File: src/rtl/div_pkg.sv
// div_pkg: shared state encodings and sizing for the sequential divider.
package div_pkg;
   typedef enum logic [1:0] {IDLE = 2'd0, RUN = 2'd1, DONE = 2'd2} state_t;
   localparam int WIDTH_DEF = 32;
   localparam int CNT_W = 6;
endpackage

File: src/rtl/div_fa.sv
// div_fa: single-bit full-adder cell used by the ripple subtractors.
module div_fa (
   input  logic i_a,
   input  logic i_b,
   input  logic i_c,
   output logic o_s,
   output logic o_c
);
   assign o_s = i_a ^ i_b ^ i_c;
   assign o_c = (i_a & i_b) | (i_c & (i_a ^ i_b));
endmodule

File: src/rtl/div_step.sv
// div_step: combinational ripple subtractor o_d = i_a - i_b (a + ~b + 1).
module div_step #(
   parameter int N = 33
) (
   input  logic [N-1:0] i_a,
   input  logic [N-1:0] i_b,
   output logic [N-1:0] o_d
);
   logic [N-1:0] w_c;
   assign w_c[0] = 1'b1;
   for (genvar i = 0; i < N - 1; i++) begin : g_fa
      div_fa u_fa (.i_a(i_a[i]), .i_b(~i_b[i]), .i_c(w_c[i]), .o_s(o_d[i]), .o_c(w_c[i+1]));
   end
   // the top bit's carry-out is never needed, so only its sum is formed
   assign o_d[N-1] = i_a[N-1] ^ ~i_b[N-1] ^ w_c[N-1];
endmodule

File: src/rtl/seq_divider.sv
// seq_divider: signed restoring divider, one quotient bit per clock, WIDTH-cycle run.
module seq_divider
   import div_pkg::*;
#(
   parameter int WIDTH = WIDTH_DEF
) (
   input  logic             clock,
   input  logic             reset,
   input  logic             ctrl_DIV,
   input  logic [WIDTH-1:0] data_operandA,
   input  logic [WIDTH-1:0] data_operandB,
   output logic [WIDTH-1:0] data_result,
   output logic [WIDTH-1:0] data_remainder,
   output logic             data_exception,
   output logic             data_resultRDY
);
   localparam logic [CNT_W-1:0] LAST = CNT_W'(WIDTH - 1);
   state_t r_state, w_next;
   logic [CNT_W-1:0] r_cnt;
   logic [WIDTH-1:0] r_rem, r_quo, r_dvs;
   logic r_qs, r_rs;
   logic [WIDTH-1:0] w_neg_a, w_neg_b, w_abs_a, w_abs_b;
   logic [WIDTH-1:0] w_q_next, w_r_next, w_neg_q, w_neg_r;
   logic [WIDTH:0] w_shift, w_diff;
   logic w_last;

   div_step #(.N(WIDTH)) u_neg_a (.i_a('0), .i_b(data_operandA), .o_d(w_neg_a));
   div_step #(.N(WIDTH)) u_neg_b (.i_a('0), .i_b(data_operandB), .o_d(w_neg_b));
   assign w_abs_a = data_operandA[WIDTH-1] ? w_neg_a : data_operandA;
   assign w_abs_b = data_operandB[WIDTH-1] ? w_neg_b : data_operandB;

   // remainder stays below |B| <= 2^(WIDTH-1), so the trial difference fits signed WIDTH+1
   assign w_shift = {r_rem, r_quo[WIDTH-1]};
   div_step #(.N(WIDTH + 1)) u_trial (.i_a(w_shift), .i_b({1'b0, r_dvs}), .o_d(w_diff));
   assign w_q_next = {r_quo[WIDTH-2:0], ~w_diff[WIDTH]};
   assign w_r_next = w_diff[WIDTH] ? w_shift[WIDTH-1:0] : w_diff[WIDTH-1:0];

   div_step #(.N(WIDTH)) u_neg_q (.i_a('0), .i_b(w_q_next), .o_d(w_neg_q));
   div_step #(.N(WIDTH)) u_neg_r (.i_a('0), .i_b(w_r_next), .o_d(w_neg_r));

   assign w_last = (r_state == RUN) && (r_cnt == LAST);

   always_comb begin
      w_next = r_state;
      if (ctrl_DIV) w_next = (data_operandB == '0) ? DONE : RUN;
      else if (r_state == DONE) w_next = IDLE;
      else if (w_last) w_next = DONE;
   end

   always_ff @(posedge clock) begin
      if (reset) begin
         r_state        <= IDLE;
         r_cnt          <= '0;
         data_result    <= '0;
         data_remainder <= '0;
         data_exception <= 1'b0;
         data_resultRDY <= 1'b0;
      end else begin
         r_state        <= w_next;
         data_resultRDY <= (w_next == DONE);
         if (ctrl_DIV) begin
            r_quo          <= w_abs_a;
            r_dvs          <= w_abs_b;
            r_qs           <= data_operandA[WIDTH-1] ^ data_operandB[WIDTH-1];
            r_rs           <= data_operandA[WIDTH-1];
            r_rem          <= '0;
            r_cnt          <= '0;
            data_result    <= '0;
            data_remainder <= '0;
            data_exception <= (data_operandB == '0);
         end else if (r_state == RUN) begin
            r_quo <= w_q_next;
            r_rem <= w_r_next;
            r_cnt <= r_cnt + 1'b1;
            if (w_last) begin
               data_result    <= r_qs ? w_neg_q : w_q_next;
               data_remainder <= r_rs ? w_neg_r : w_r_next;
            end
         end
      end
   end
endmodule
File: config.mk
export PLATFORM = asap7
export DESIGN_NAME = seq_divider
export DESIGN_NICKNAME = d
export VERILOG_FILES = /design/src/rtl/div_pkg.sv /design/src/rtl/div_fa.sv /design/src/rtl/div_step.sv /design/src/rtl/seq_divider.sv
export SDC_FILE = /design/constraint.sdc
export NUM_CORES = 1
export LEC_CHECK = 0
export BUFFER_PORTS_ARGS = -buffer_cell BUFx2_ASAP7_75t_R
export CAP_MARGIN = 5
export CELL_PAD_IN_SITES_DETAIL_PLACEMENT = 0
export CELL_PAD_IN_SITES_GLOBAL_PLACEMENT = 1
export CORE_UTILIZATION = 43
export CORNER = BC
export CTS_CLUSTER_SIZE = 25
export DETAILED_ROUTE_END_ITERATION = 6
export PLACE_DENSITY_LB_ADDON = 0.1
export SLEW_MARGIN = 30
export SYNTH_ARGS = -nofsm -noshare
export SYNTH_HDL_FRONTEND = slang
export SYNTH_SLANG_ARGS = --single-unit
File: constraint.sdc
# times in ps, capacitances in fF
create_clock -name clock -period 1190 [get_ports clock]
set_input_delay 178.5 -clock clock [delete_from_list [all_inputs] [get_ports clock]]
set_output_delay 178.5 -clock clock [all_outputs]
set_load 1 [all_outputs]
==> summary.log, run 1 <==
[cells_and_area] leading cell type in the layout, fill and taps excluded DFFHQNx1_ASAP7_75t_R
[critical_path] highest-delay cell along the critical path DFFHQNx1_ASAP7_75t_R
[sta] Slew Limit Headroom 29.99%
[power_and_ir_drop] Logic pwr share 23.4%
[outcome] violations in the final reports setup timing
[die] floorplan core area 360.3 µm²
[clock_network] clock buffer count from CTS 17
[critical_path] critical setup path kind reg2reg
[clock_network] clock sink count 172
[clock_network] Clock Pin Slew Worst Setup and Hold Paths 14 ps
[power_and_ir_drop] leakage power figure 123.3 nW
[power_and_ir_drop] Net Switching 0.1828 mW
[synth] gate count of the mapped netlist 1213
[sta] period utilization 100.2%
[critical_path] cell mode on critical path FAx1_ASAP7_75t_R
[job] number of max-cap violations 0
[power_and_ir_drop] fraction of power spent switching nets 27.26%
[cells_and_area] Area Overhead vs Synth 13.85%
[die] Cell Rows 70
[die] initial standard-cell utilization of the core 43.62%
[power_and_ir_drop] post-layout total power 0.6706 mW
[cells_and_area] final net count 1446
[critical_path] Max stage delay on crit path 39 ps
[grt] global-route wire length before repair 5336 µm
[placement] post-placement setup slack -19.13 ps
[synth] biggest area contributors in the synthesized netlist DFFHQNx1_ASAP7_75t_R 32%, XNOR2x2_ASAP7_75t_R 7.9%, OA21x2_ASAP7_75t_R 6.5%
[sta] transition time of the tightest slew-check pin 224.0 ps
[placement] HPWL after detailed placement 2551 µm
[cells_and_area] Post-Layout Cell Count 1501
[min_path] Min-Delay Path Class reg2reg
[power_and_ir_drop] Max VDD drop 1668 µV
[die] DIE WIDTH 21.12 µm
[synth] part of the Yosys area used for sequential elements 31.92%
[power_and_ir_drop] proportion of power drawn by flip-flops and latches 39.6%
[sta] setup repair after global routing missed its margin true
[sta] final-report setup violation count 4
[critical_path] cell class contributing the biggest share of worst-path delay adder cells
[synth] Mapped Nets 1311
[placement] total placed instance area 169.6 µm²
[synth] number of distinct library cell variants in the gate-level netlist after synthesis 38
[power_and_ir_drop] PD cells 3748 mW/mm²
[critical_path] CP Data Arrival Time 1249 ps
[synth] register bit total from synthesis 172
[route] WL M3 1326 µm
[power_and_ir_drop] cell internal power dissipation 0.4877 mW
[critical_path] critical path startpoint category register
[route] Post-DRT Antenna Nets 0
[placement] number of buffers added on ports 132
[cells_and_area] number of diodes added for antenna fixing 0
[route] final routed wirelength across all metal layers 3421 µm
[cells_and_area] top library cells by usage in the layout, fill and taps aside 172 x DFFHQNx1_ASAP7_75t_R, 142 x INVx1_ASAP7_75t_R, 135 x BUFx2_ASAP7_75t_R
[clock_network] CTS tree built
[cells_and_area] fin area 178.9 µm²
[sta] least setup slack across all paths after layout -2.955 ps
[die] die height 21.12 µm
[sta] Slew Viols, Final 0
[power_and_ir_drop] relative contribution of the clock network to total power 37.1%
[clock_network] clock root buffer BUFx4_ASAP7_75t_R
[grt] vias in the first global route 9852
[route] count of vias placed by the detailed router 11187
[route] M4 Wirelength 227 µm
[clock_network] maximum number of buffers from clock root to sink 2
[critical_path] CP endpoint kind register
[die] count of boundary I/O pins 133
[critical_path] critical path startpoint r_dvs[0]
[cells_and_area] fraction of layout cells with a size suffix above 1 40.71%
[sta] worst clock skew 5.749 ps
[route] Routed WL per cell 2.279 µm
[cells_and_area] share of the core filled with cells 49.66%
[synth] Warnings, synthesis 1
[clock_network] clock latency at the later pin of the worst-skew pair 66 ps
[sta] final worst path period need 1193 ps
[sta] final hold violation count 0
[critical_path] Critical Path RT 1246 ps
[synth] average cell area after synthesis 0.1295 µm²
[clock_network] depth of the CTS H-tree 4
[placement] RD Place Congestion 0.5480
[route] WL M2 1805 µm
[sta] TNS Setup -7.058 ps
[grt] pin count of the biggest net entering global routing 78
[die] die area 445.9 µm²
[critical_path] biggest fanout along the worst timing path 14
[sta] achievable clock frequency 0.8383 GHz
[placement] DP Cell Count 1453
[critical_path] r2r startpoint r_dvs[0]
[synth] post-synth top area cell DFFHQNx1_ASAP7_75t_R
[min_path] Min-Delay Startpoint r_rem[30]
[grt] GRT Total Usage 9.157%
[route] DRC 0
[synth] synthesized area 157.1 µm²
[outcome] status complete, but fails checks
[route] average vias per placed instance 7.453
[synth] post-synth top area share 31.92%
[critical_path] critical path buffer and inverter count 32
[grt] global route overflow 0
[route] number of design-rule violations left by the first detailed-router iteration 265
[sta] worst hold slack across all endpoints 37.21 ps
[route] Pre-Repair DR Iteration Count 4
==> worst register-to-register path: cells and delay by family (launching register included) <==
kind	cells	stage delay [ps]
AOI/OAI and AO/OA	2	35
buffers and inverters	32	413
DFF	1	39
xor gates and xnor gates	1	36
and+or+nand+nor	5	119
adders and majority gates	31	542
==> kinds of logic (layout without fill, tap and decap cells) <==
family,after synthesis,in the layout,synth area share (%)
AND/OR/NAND/NOR,282,282,16.70
flip-flops,172,172,31.92
adder cells (fa/ha/maj),31,31,4.027
XOR/XNOR,109,109,11.12
buffers and inverters,226,373,7.868
AO/OA/AOI/OAI,393,394,28.36
==> synthesized netlist by cell type (all sizes together) <==
cell / n
AND2: 31
AND3: 40
AND4: 23
AND5: 7
AO21: 100
AO221: 23
AO31: 4
AO32: 4
AOI21: 48
AOI211: 11
AOI22: 1
AOI221: 3
BUF: 84
DFFHQN: 172
FA: 31
INV: 142
NAND2: 72
NAND3: 2
NOR2: 8
NOR3: 3
OA21: 100
OA211: 32
OA31: 1
OAI21: 34
OAI22: 32
OR2: 31
OR3: 45
OR4: 15
OR5: 5
XNOR2: 77
XOR2: 32
==> state kept, by name (all words and copies together) (netlist names) <==
name            flops
r_cnt               6
data_resultRDY      1
r_rem              32
data_remainder     32
r_state             2
r_rs                1
data_result        32
r_quo              32
data_exception      1
r_dvs              32
r_qs                1
==> power by group through the flow <==
stage               clock, mW  sequential, mW  combinational (mW)
floorplan                   0           0.263               0.137
global placement            0           0.272               0.153
detailed placement          0           0.272               0.154
CTS                     0.251           0.265               0.155
global route            0.258           0.267               0.164
finish                  0.249           0.265               0.157
==> routing by layer <==
metal	track usage [%]	vias to the layer above	part of all wire, %
M7	0	-	0
M6	0	0	0
M5	1.783	0	1.8
M4	2.358	63	6.6
M3	14.14	516	39
M2	27.05	6233	53
M1	-	4375	-
==> cell type report <==
type,count,area [µm²]
Multi-Input combinational cell,816,94.86
Fill cell,1987,181.4
Clock inverter,5,0.5395
Inverter,142,6.211
Clock buffer,27,6.401
Timing Repair Buffer,199,16.66
Tap cell,140,4.082
Sequential cell,172,50.16
==> path summary, 6_finish.rpt <==
kind	end	slack, ps	cells after the start
max	data_remainder[31]	-3	71
min reg2reg	r_rem[30]	37	1
max reg2reg	data_remainder[31]	-3	71
min	r_rem[30]	37	1
==> repair_timing <==
| item | 4_1_cts | 5_1_grt |
|---|---|---|
| endpoints found under the setup margin | 37 | 60 |
| gates cloned | 2 | 1 |
| resized for setup | 14 | 4 |
| setup buffers | 6 | 6 |
| hold buffers | 0 | 0 |
| pin swaps | 7 | 8 |
No activity file was read; power rests on OpenSTA's default activity.
==> run 2: changes to the inputs <==
- SYNTH_HIERARCHICAL: default -> 1
- SYNTH_MINIMUM_KEEP_SIZE: default -> 0
==> run 2 against run 1 <==
The run still ends with setup timing unresolved. Die area increased by 22%. Area after synthesis increased by 24%. Clock-buffer cell count decreased by 1. Sequential power increased by 2%. Combinational power increased to 4.0 times the previous value. Hold slack got worse by 1.6 ps. Sequential cell count unchanged. Register-to-register slack got worse by 920 ps. Wire length increased by 1.8%. Total power increased by 65%. Non-clock buffer count increased by 52. Synthesized cell count increased by 47%. Largest cell class unchanged. Highest routed layer unchanged.
==> summary.log, run 2 <==
[outcome] status complete, but fails checks
[outcome] violations in the final reports setup timing
[cells_and_area] fraction of layout cells with a size suffix above 1 42.44% [+1.7 points]
[critical_path] critical path startpoint category register
[power_and_ir_drop] relative contribution of the clock network to total power 18.3% [-19 points]
[power_and_ir_drop] Net Switching 0.4336 mW [+140%]
[placement] RD Place Congestion 0.5273 [-3.8%]
[route] Pre-Repair DR Iteration Count 6 [+2]
[synth] synthesized area 194.9 µm² [+24%]
[synth] post-synth top area cell DFFHQNx1_ASAP7_75t_R
[sta] final worst path period need 2115 ps [+921.6 ps]
[power_and_ir_drop] fraction of power spent switching nets 39.25% [+12 points]
[cells_and_area] Area Overhead vs Synth 16.38%
[clock_network] CTS tree built
[synth] part of the Yosys area used for sequential elements 25.73% [-6.2 points]
[critical_path] Critical Path RT 1252 ps [+6 ps]
[clock_network] clock root buffer BUFx4_ASAP7_75t_R
[cells_and_area] top library cells by usage in the layout, fill and taps aside 360 x INVx1_ASAP7_75t_R, 315 x INVx3_ASAP7_75t_R, 172 x DFFHQNx1_ASAP7_75t_R
[sta] period utilization 177.7% [+77 points]
[cells_and_area] leading cell type in the layout, fill and taps excluded INVx1_ASAP7_75t_R
[power_and_ir_drop] Logic pwr share 57.2% [+34 points]
[clock_network] Clock Pin Slew Worst Setup and Hold Paths 13 ps [about the same]
[route] Post-DRT Antenna Nets 0 [unchanged]
[clock_network] clock sink count 172 [unchanged]
[sta] final-report setup violation count 79 [+75]
[critical_path] register-to-register path setup slack -925 ps [-922 ps]
[critical_path] Max stage delay on crit path 38 ps [about the same]
[critical_path] CP Data Arrival Time 2177 ps [+927 ps]
[sta] Slew Viols, Final 0 [unchanged]
[min_path] Min-Delay Path Class reg2reg
[cells_and_area] fill cell instance count of the final layout 2613 [+32%]
[die] die area 542.4 µm² [+22%]
[critical_path] highest-delay cell along the critical path DFFHQNx1_ASAP7_75t_R
[synth] async set-or-reset flop fraction in the synthesized netlist 0% [unchanged]
[die] count of boundary I/O pins 133 [unchanged]
[synth] post-synth top area share 25.73% [-6.2 points]
[route] final routed wirelength across all metal layers 3482 µm [+1.8%]
[sta] Slew Limit Headroom 31.10% [+1.1 points]
[power_and_ir_drop] Max VDD drop 1645 µV [-1.4%]
[grt] global-route wire length before repair 5866 µm [+9.9%]
[synth] Warnings, synthesis 193 [+192]
[synth] top-count cell post-synth INVx1_ASAP7_75t_R
[synth] gate count of the mapped netlist 1779 [+47%]
[route] number of design-rule violations left by the first detailed-router iteration 307 [+16%]
[clock_network] maximum number of buffers from clock root to sink 2 [unchanged]
[clock_network] clock buffer count from CTS 17 [unchanged]
[synth] top post-synthesis cells by count 393 x INVx1_ASAP7_75t_R, 312 x INVx3_ASAP7_75t_R, 172 x DFFHQNx1_ASAP7_75t_R, 160 x AO21x1_ASAP7_75t_R, 156 x FAx1_ASAP7_75t_R
[sta] transition time of the tightest slew-check pin 220.5 ps [-3.558 ps]
[sta] achievable clock frequency 0.4729 GHz [-44%]
[synth] flip-flop cell with the highest count after synthesis DFFHQNx1_ASAP7_75t_R
[cells_and_area] number of diodes added for antenna fixing 0 [unchanged]
[job] number of max-cap violations 0 [unchanged]
[route] count of vias placed by the detailed router 12706 [+14%]
[grt] pin count of the biggest net entering global routing 71 [-9.0%]
[synth] average cell area after synthesis 0.1096 µm² [-15%]
[placement] HPWL after detailed placement 2642 µm [+3.6%]
[critical_path] biggest fanout along the worst timing path 3 [-11]
[placement] number of buffers added on ports 132 [unchanged]
[grt] global route overflow 0 [unchanged]
[die] floorplan core area 446.9 µm² [+24%]
[die] DIE WIDTH 23.29 µm [+10%]
[power_and_ir_drop] proportion of power drawn by flip-flops and latches 24.5% [-15 points]
[clock_network] depth of the CTS H-tree 4 [unchanged]
[synth] number of distinct library cell variants in the gate-level netlist after synthesis 30 [-21%]
[clock_network] clock latency at the later pin of the worst-skew pair 65 ps [about the same]
[route] DRC 0 [unchanged]
[critical_path] critical setup path kind reg2reg
[critical_path] CP endpoint kind register
[power_and_ir_drop] cell internal power dissipation 0.6708 mW [+38%]
[cells_and_area] final net count 2319 [+60%]
[grt] GRT Total Usage 8.281% [-0.88 points]
[grt] vias in the first global route 12611 [+28%]
[sta] least setup slack across all paths after layout -924.5 ps [-921.6 ps]
[route] Routed WL per cell 1.537 µm [-33%]
[route] average vias per placed instance 5.610 [-25%]
[sta] final hold violation count 0 [unchanged]
[synth] biggest area contributors in the synthesized netlist DFFHQNx1_ASAP7_75t_R 26%, FAx1_ASAP7_75t_R 16%, INVx3_ASAP7_75t_R 12%
[cells_and_area] fin area 226.9 µm² [+27%]
[sta] worst clock skew 4.326 ps [-1.423 ps]
[power_and_ir_drop] PD cells 4869 mW/mm² [+30%]
[sta] setup repair after global routing missed its margin true
[die] die height 23.29 µm [+10%]
[sta] TNS Setup -30054 ps [-30046 ps]
[synth] register bit total from synthesis 172 [unchanged]
[power_and_ir_drop] leakage power figure 148.1 nW [+20%]
[placement] total placed instance area 217.2 µm² [+28%]
[die] initial standard-cell utilization of the core 43.61% [about the same]
[die] Cell Rows 78 [+11%]
run 2: cell types whose count changed after synthesis, moves of 33 or more:
cell and delta:
OA21x2_ASAP7_75t_R -99, FAx1_ASAP7_75t_R +125, AND2x2_ASAP7_75t_R +101, AO21x1_ASAP7_75t_R +60, INVx3_ASAP7_75t_R +312, OA211x2_ASAP7_75t_R +96, OR3x1_ASAP7_75t_R -37, AND3x1_ASAP7_75t_R -33
INVx1_ASAP7_75t_R +251, XNOR2x2_ASAP7_75t_R -76, NAND2x1_ASAP7_75t_R +59, OAI21x1_ASAP7_75t_R -33
run 2: path summary, 6_finish.rpt:
kind                  from            endpoint  cells after the start
setup reg to reg  r_dvs[0]  data_remainder[31]                    138
hold / removal    r_rem[2]            r_rem[2]                      1
setup / recovery  r_dvs[0]  data_remainder[31]                    138
hold reg to reg   r_rem[2]            r_rem[2]                      1
run 2: power groups by stage:
stage,Clock [mW],Combinational (mW),Sequential [mW]
final,0.202,0.632,0.270
after global routing,0.213,0.667,0.272
after CTS,0.206,0.608,0.271
after detailed placement,0,0.602,0.277
after global placement,0,0.600,0.277
after floorplan,0,0.515,0.275
run 2: final cells by class:
type	count	area, µm²	share of cell area (%)
Clock buffer	26	4.884	2.153
Multi-Input combinational cell	815	97.82	43.12
Tap cell	156	4.549	2.005
Inverter	705	40.53	17.87
Clock inverter	6	0.5395	0.2378
Timing Repair Buffer	251	22.51	9.924
Tie cell	134	5.861	2.584
Sequential cell	172	50.16	22.11
run 2: layer usage:
layer / routed length [µm] / vias up / track usage, %
M6: 0 / 0 / 0
M2: 1669 / 6996 / 21.76
M7: 0 / - / 0
M4: 176 / 82 / 1.896
M3: 1546 / 341 / 14.97
M5: 89 / 0 / 2.132
M1: - / 5287 / -
run 2: kinds of logic after synthesis:
family	share of synthesized area [%]
other	0.1346
buffers and inverters	24.03
AND/OR/NAND/NOR	12.99
adder cells (fa/ha/maj)	16.34
XOR/XNOR	1.144
flip-flops	25.73
AO/OA/AOI/OAI	19.63
run 2: critical path, delay by kind of cell (launching register included):
family / cells / cell delay, ps
AO/OA/AOI/OAI: 3 / 51
XOR/XNOR: 4 / 68
adder cells (fa/ha/maj): 62 / 1363
buffers and inverters: 67 / 548
flip-flops: 1 / 38
AND/OR/NAND/NOR: 2 / 28
run 2: repair_timing:
action	in CTS	in global routing
setup buffers	4	16
pin swaps	26	2
resized for setup	14	64
cloned	0	1
endpoints found under the setup margin	64	101
hold buffers	0	0
run 2: metrics by stage:
stage	setup slack [ps]	hold slack [ps]	total power, mW	std cells	util, %
finish	-924.5	35.64	1.104	2265	50.76
global route	-1028	36.65	1.151	2265	50.76
CTS	-937.4	35.62	1.085	2252	50.00
detailed placement	-941.7	35.32	0.8796	2216	48.60
global placement	-937.5	35.10	0.8767	2214	48.46
floorplan	-912.2	34.38	0.7897	1907	-
==> run 3: changes to the inputs <==
- RECOVER_POWER: default -> 50
- SKIP_LAST_GASP: default -> 1
==> run 3 against run 2 <==
The run still ends with setup timing unresolved. Via count did not move. Critical path depth is the same. Wire length is 0.29% higher. Register-to-register slack lost 3 ps.
==> summary.log, run 3 (same netlist as run 2, synthesis figures left out) <==
[outcome] status complete, but fails checks
[outcome] violations in the final reports setup timing
[critical_path] critical path buffer and inverter count 67 [unchanged]
[die] floorplan core area 446.9 µm² [unchanged]
[critical_path] critical setup path kind reg2reg
[route] number of design-rule violations left by the first detailed-router iteration 340 [+11%]
[critical_path] CP endpoint kind register
[clock_network] Clock Pin Slew Worst Setup and Hold Paths 13 ps [about the same]
[sta] final hold violation count 0 [unchanged]
[die] Cell Rows 78 [unchanged]
[critical_path] cell class contributing the biggest share of worst-path delay adder cells
[placement] HPWL after detailed placement 2642 µm [unchanged]
[sta] period utilization 178.0% [+0.26 points]
[route] final routed wirelength across all metal layers 3492 µm [+0.29%]
[power_and_ir_drop] leakage power figure 147.4 nW [-0.45%]
[die] die area 542.4 µm² [unchanged]
[critical_path] highest-delay cell along the critical path DFFHQNx1_ASAP7_75t_R
[critical_path] Max stage delay on crit path 38 ps [about the same]
[sta] worst hold slack across all endpoints 35.64 ps [+0.002100 ps]
[sta] setup repair after global routing missed its margin true
[sta] least setup slack across all paths after layout -927.6 ps [-3.061 ps]
[clock_network] CTS Hold Bufs 0 [unchanged]
[cells_and_area] number of diodes added for antenna fixing 0 [unchanged]
[grt] GRT Total Usage 8.280% [about the same]
[route] Post-DRT Antenna Nets 0 [unchanged]
[job] number of max-cap violations 0 [unchanged]
[route] count of vias placed by the detailed router 12706 [unchanged]
[clock_network] depth of the CTS H-tree 4 [unchanged]
[min_path] Worst Hold Depth 1 [unchanged]
[cells_and_area] top library cells by usage in the layout, fill and taps aside 375 x INVx1_ASAP7_75t_R, 316 x INVx3_ASAP7_75t_R, 172 x DFFHQNx1_ASAP7_75t_R
[grt] global route overflow 0 [unchanged]
[cells_and_area] Area Overhead vs Synth 16.14%
[route] DRC 0 [unchanged]
[placement] post-placement setup slack -941.7 ps [unchanged]
[route] average vias per placed instance 5.610 [unchanged]
[power_and_ir_drop] Max VDD drop 1644 µV [about the same]
[sta] Slew Viols, Final 0 [unchanged]
[min_path] end point of the worst hold path r_rem[2]
[min_path] Min-Delay Startpoint r_rem[2]
[grt] vias in the first global route 12620 [+0.071%]
[sta] achievable clock frequency 0.4722 GHz [-0.14%]
[clock_network] maximum number of buffers from clock root to sink 2 [unchanged]
[critical_path] biggest fanout along the worst timing path 3 [unchanged]
[clock_network] clock root buffer BUFx4_ASAP7_75t_R
[clock_network] CTS tree built
[sta] worst clock skew 4.758 ps [+0.4312 ps]
[placement] total placed instance area 217.2 µm² [unchanged]
[placement] RD Place Congestion 0.5273 [unchanged]
[die] die height 23.29 µm [unchanged]
[die] DIE WIDTH 23.29 µm [unchanged]
[grt] pin count of the biggest net entering global routing 71 [unchanged]
[cells_and_area] fill cell instance count of the final layout 2622 [+0.34%]
[clock_network] clock sink count 172 [unchanged]
[placement] number of buffers added on ports 132 [unchanged]
[cells_and_area] fraction of layout cells with a size suffix above 1 41.73% [-0.71 points]
[sta] Slew Limit Headroom 33.31% [+2.2 points]
[clock_network] clock buffer count from CTS 17 [unchanged]
[critical_path] Reg-to-Reg End data_remainder[31]
[power_and_ir_drop] PD cells 4856 mW/mm² [-0.25%]
[cells_and_area] leading cell type in the layout, fill and taps excluded INVx1_ASAP7_75t_R
[die] count of boundary I/O pins 133 [unchanged]
[critical_path] Critical Path RT 1252 ps [about the same]
[route] Routed WL per cell 1.542 µm [+0.29%]
[cells_and_area] fin area 226.4 µm² [-0.21%]
[min_path] Min-Delay Path Class reg2reg
[die] initial standard-cell utilization of the core 43.61% [unchanged]
[critical_path] critical path startpoint category register
[cells_and_area] final net count 2319 [unchanged]
[sta] final worst path period need 2118 ps [+3.061 ps]
[sta] final-report setup violation count 81 [+2.5%]
[clock_network] clock latency at the later pin of the worst-skew pair 66 ps [about the same]
[critical_path] r2r startpoint r_dvs[0]
[grt] global-route wire length before repair 5865 µm [about the same]
[critical_path] worst r2r path cells 138 [unchanged]
[critical_path] CP Data Arrival Time 2180 ps [+3 ps]
[critical_path] register-to-register path setup slack -928 ps [-3 ps]
[route] Pre-Repair DR Iteration Count 6 [unchanged]
[sta] transition time of the tightest slew-check pin 213.4 ps [-7.066 ps]
==> run 3: worst max path at each step <==
stage / slack (ps) / cells after the start / to / from
final: -928 / 138 / data_remainder[31] / r_dvs[0]
after global routing: -1029 / 138 / data_remainder[31] / r_dvs[0]
after floorplan: -912 / 139 / data_remainder[31] / r_dvs[0]
after detailed placement: -942 / 138 / data_remainder[31] / r_dvs[0]
after CTS: -937 / 138 / data_remainder[31] / r_dvs[0]
after global placement: -937 / 138 / data_remainder[31] / r_dvs[0]
==> run 3: timing repair <==
action	4_1_cts	5_1_grt
endpoints found under the setup margin	64	101
cloned	0	1
setup buffers	4	16
pin swaps	25	2
gates resized for setup	6	52
==> run 3: layer usage <==
metal / vias to the layer above / global-route usage (%) / routed length [µm]
M1: 5288 / - / -
M4: 86 / 1.889 / 171
M3: 350 / 14.97 / 1555
M6: 0 / 0 / 0
M5: 0 / 2.147 / 92
M7: - / 0 / 0
M2: 6982 / 21.75 / 1672
==> run 3: cell type report <==
type	instances	area, µm²	area share, %
clock inverters	6	0.5395	0.2383
well taps	156	4.549	2.009
clock buffers	26	4.884	2.158
tie cells	134	5.861	2.589
inverters	705	40.27	17.79
multi-input cells	815	97.88	43.23
repair buffers	251	22.25	9.828
flip-flops and latches	172	50.16	22.15
==> run 3: report_power, final <==
group / internal [mW] / switching (mW) / leakage [nW]
sequential: 0.253 / 0.0175 / 27.4
combinational: 0.300 / 0.327 / 115
clock: 0.115 / 0.0870 / 4.96
total: 0.668 / 0.431 / 147
==> run 3: per-stage QoR <==
step / TNS (ps) / std cells / power [mW] / util (%)
after global placement: -30665 / 2214 / 0.8767 / 48.46
final: -30375 / 2265 / 1.099 / 50.65
after detailed placement: -30951 / 2216 / 0.8796 / 48.60
after global routing: -37228 / 2265 / 1.146 / 50.65
after floorplan: -29377 / 1907 / 0.7897 / -
after CTS: -30637 / 2252 / 1.084 / 49.94
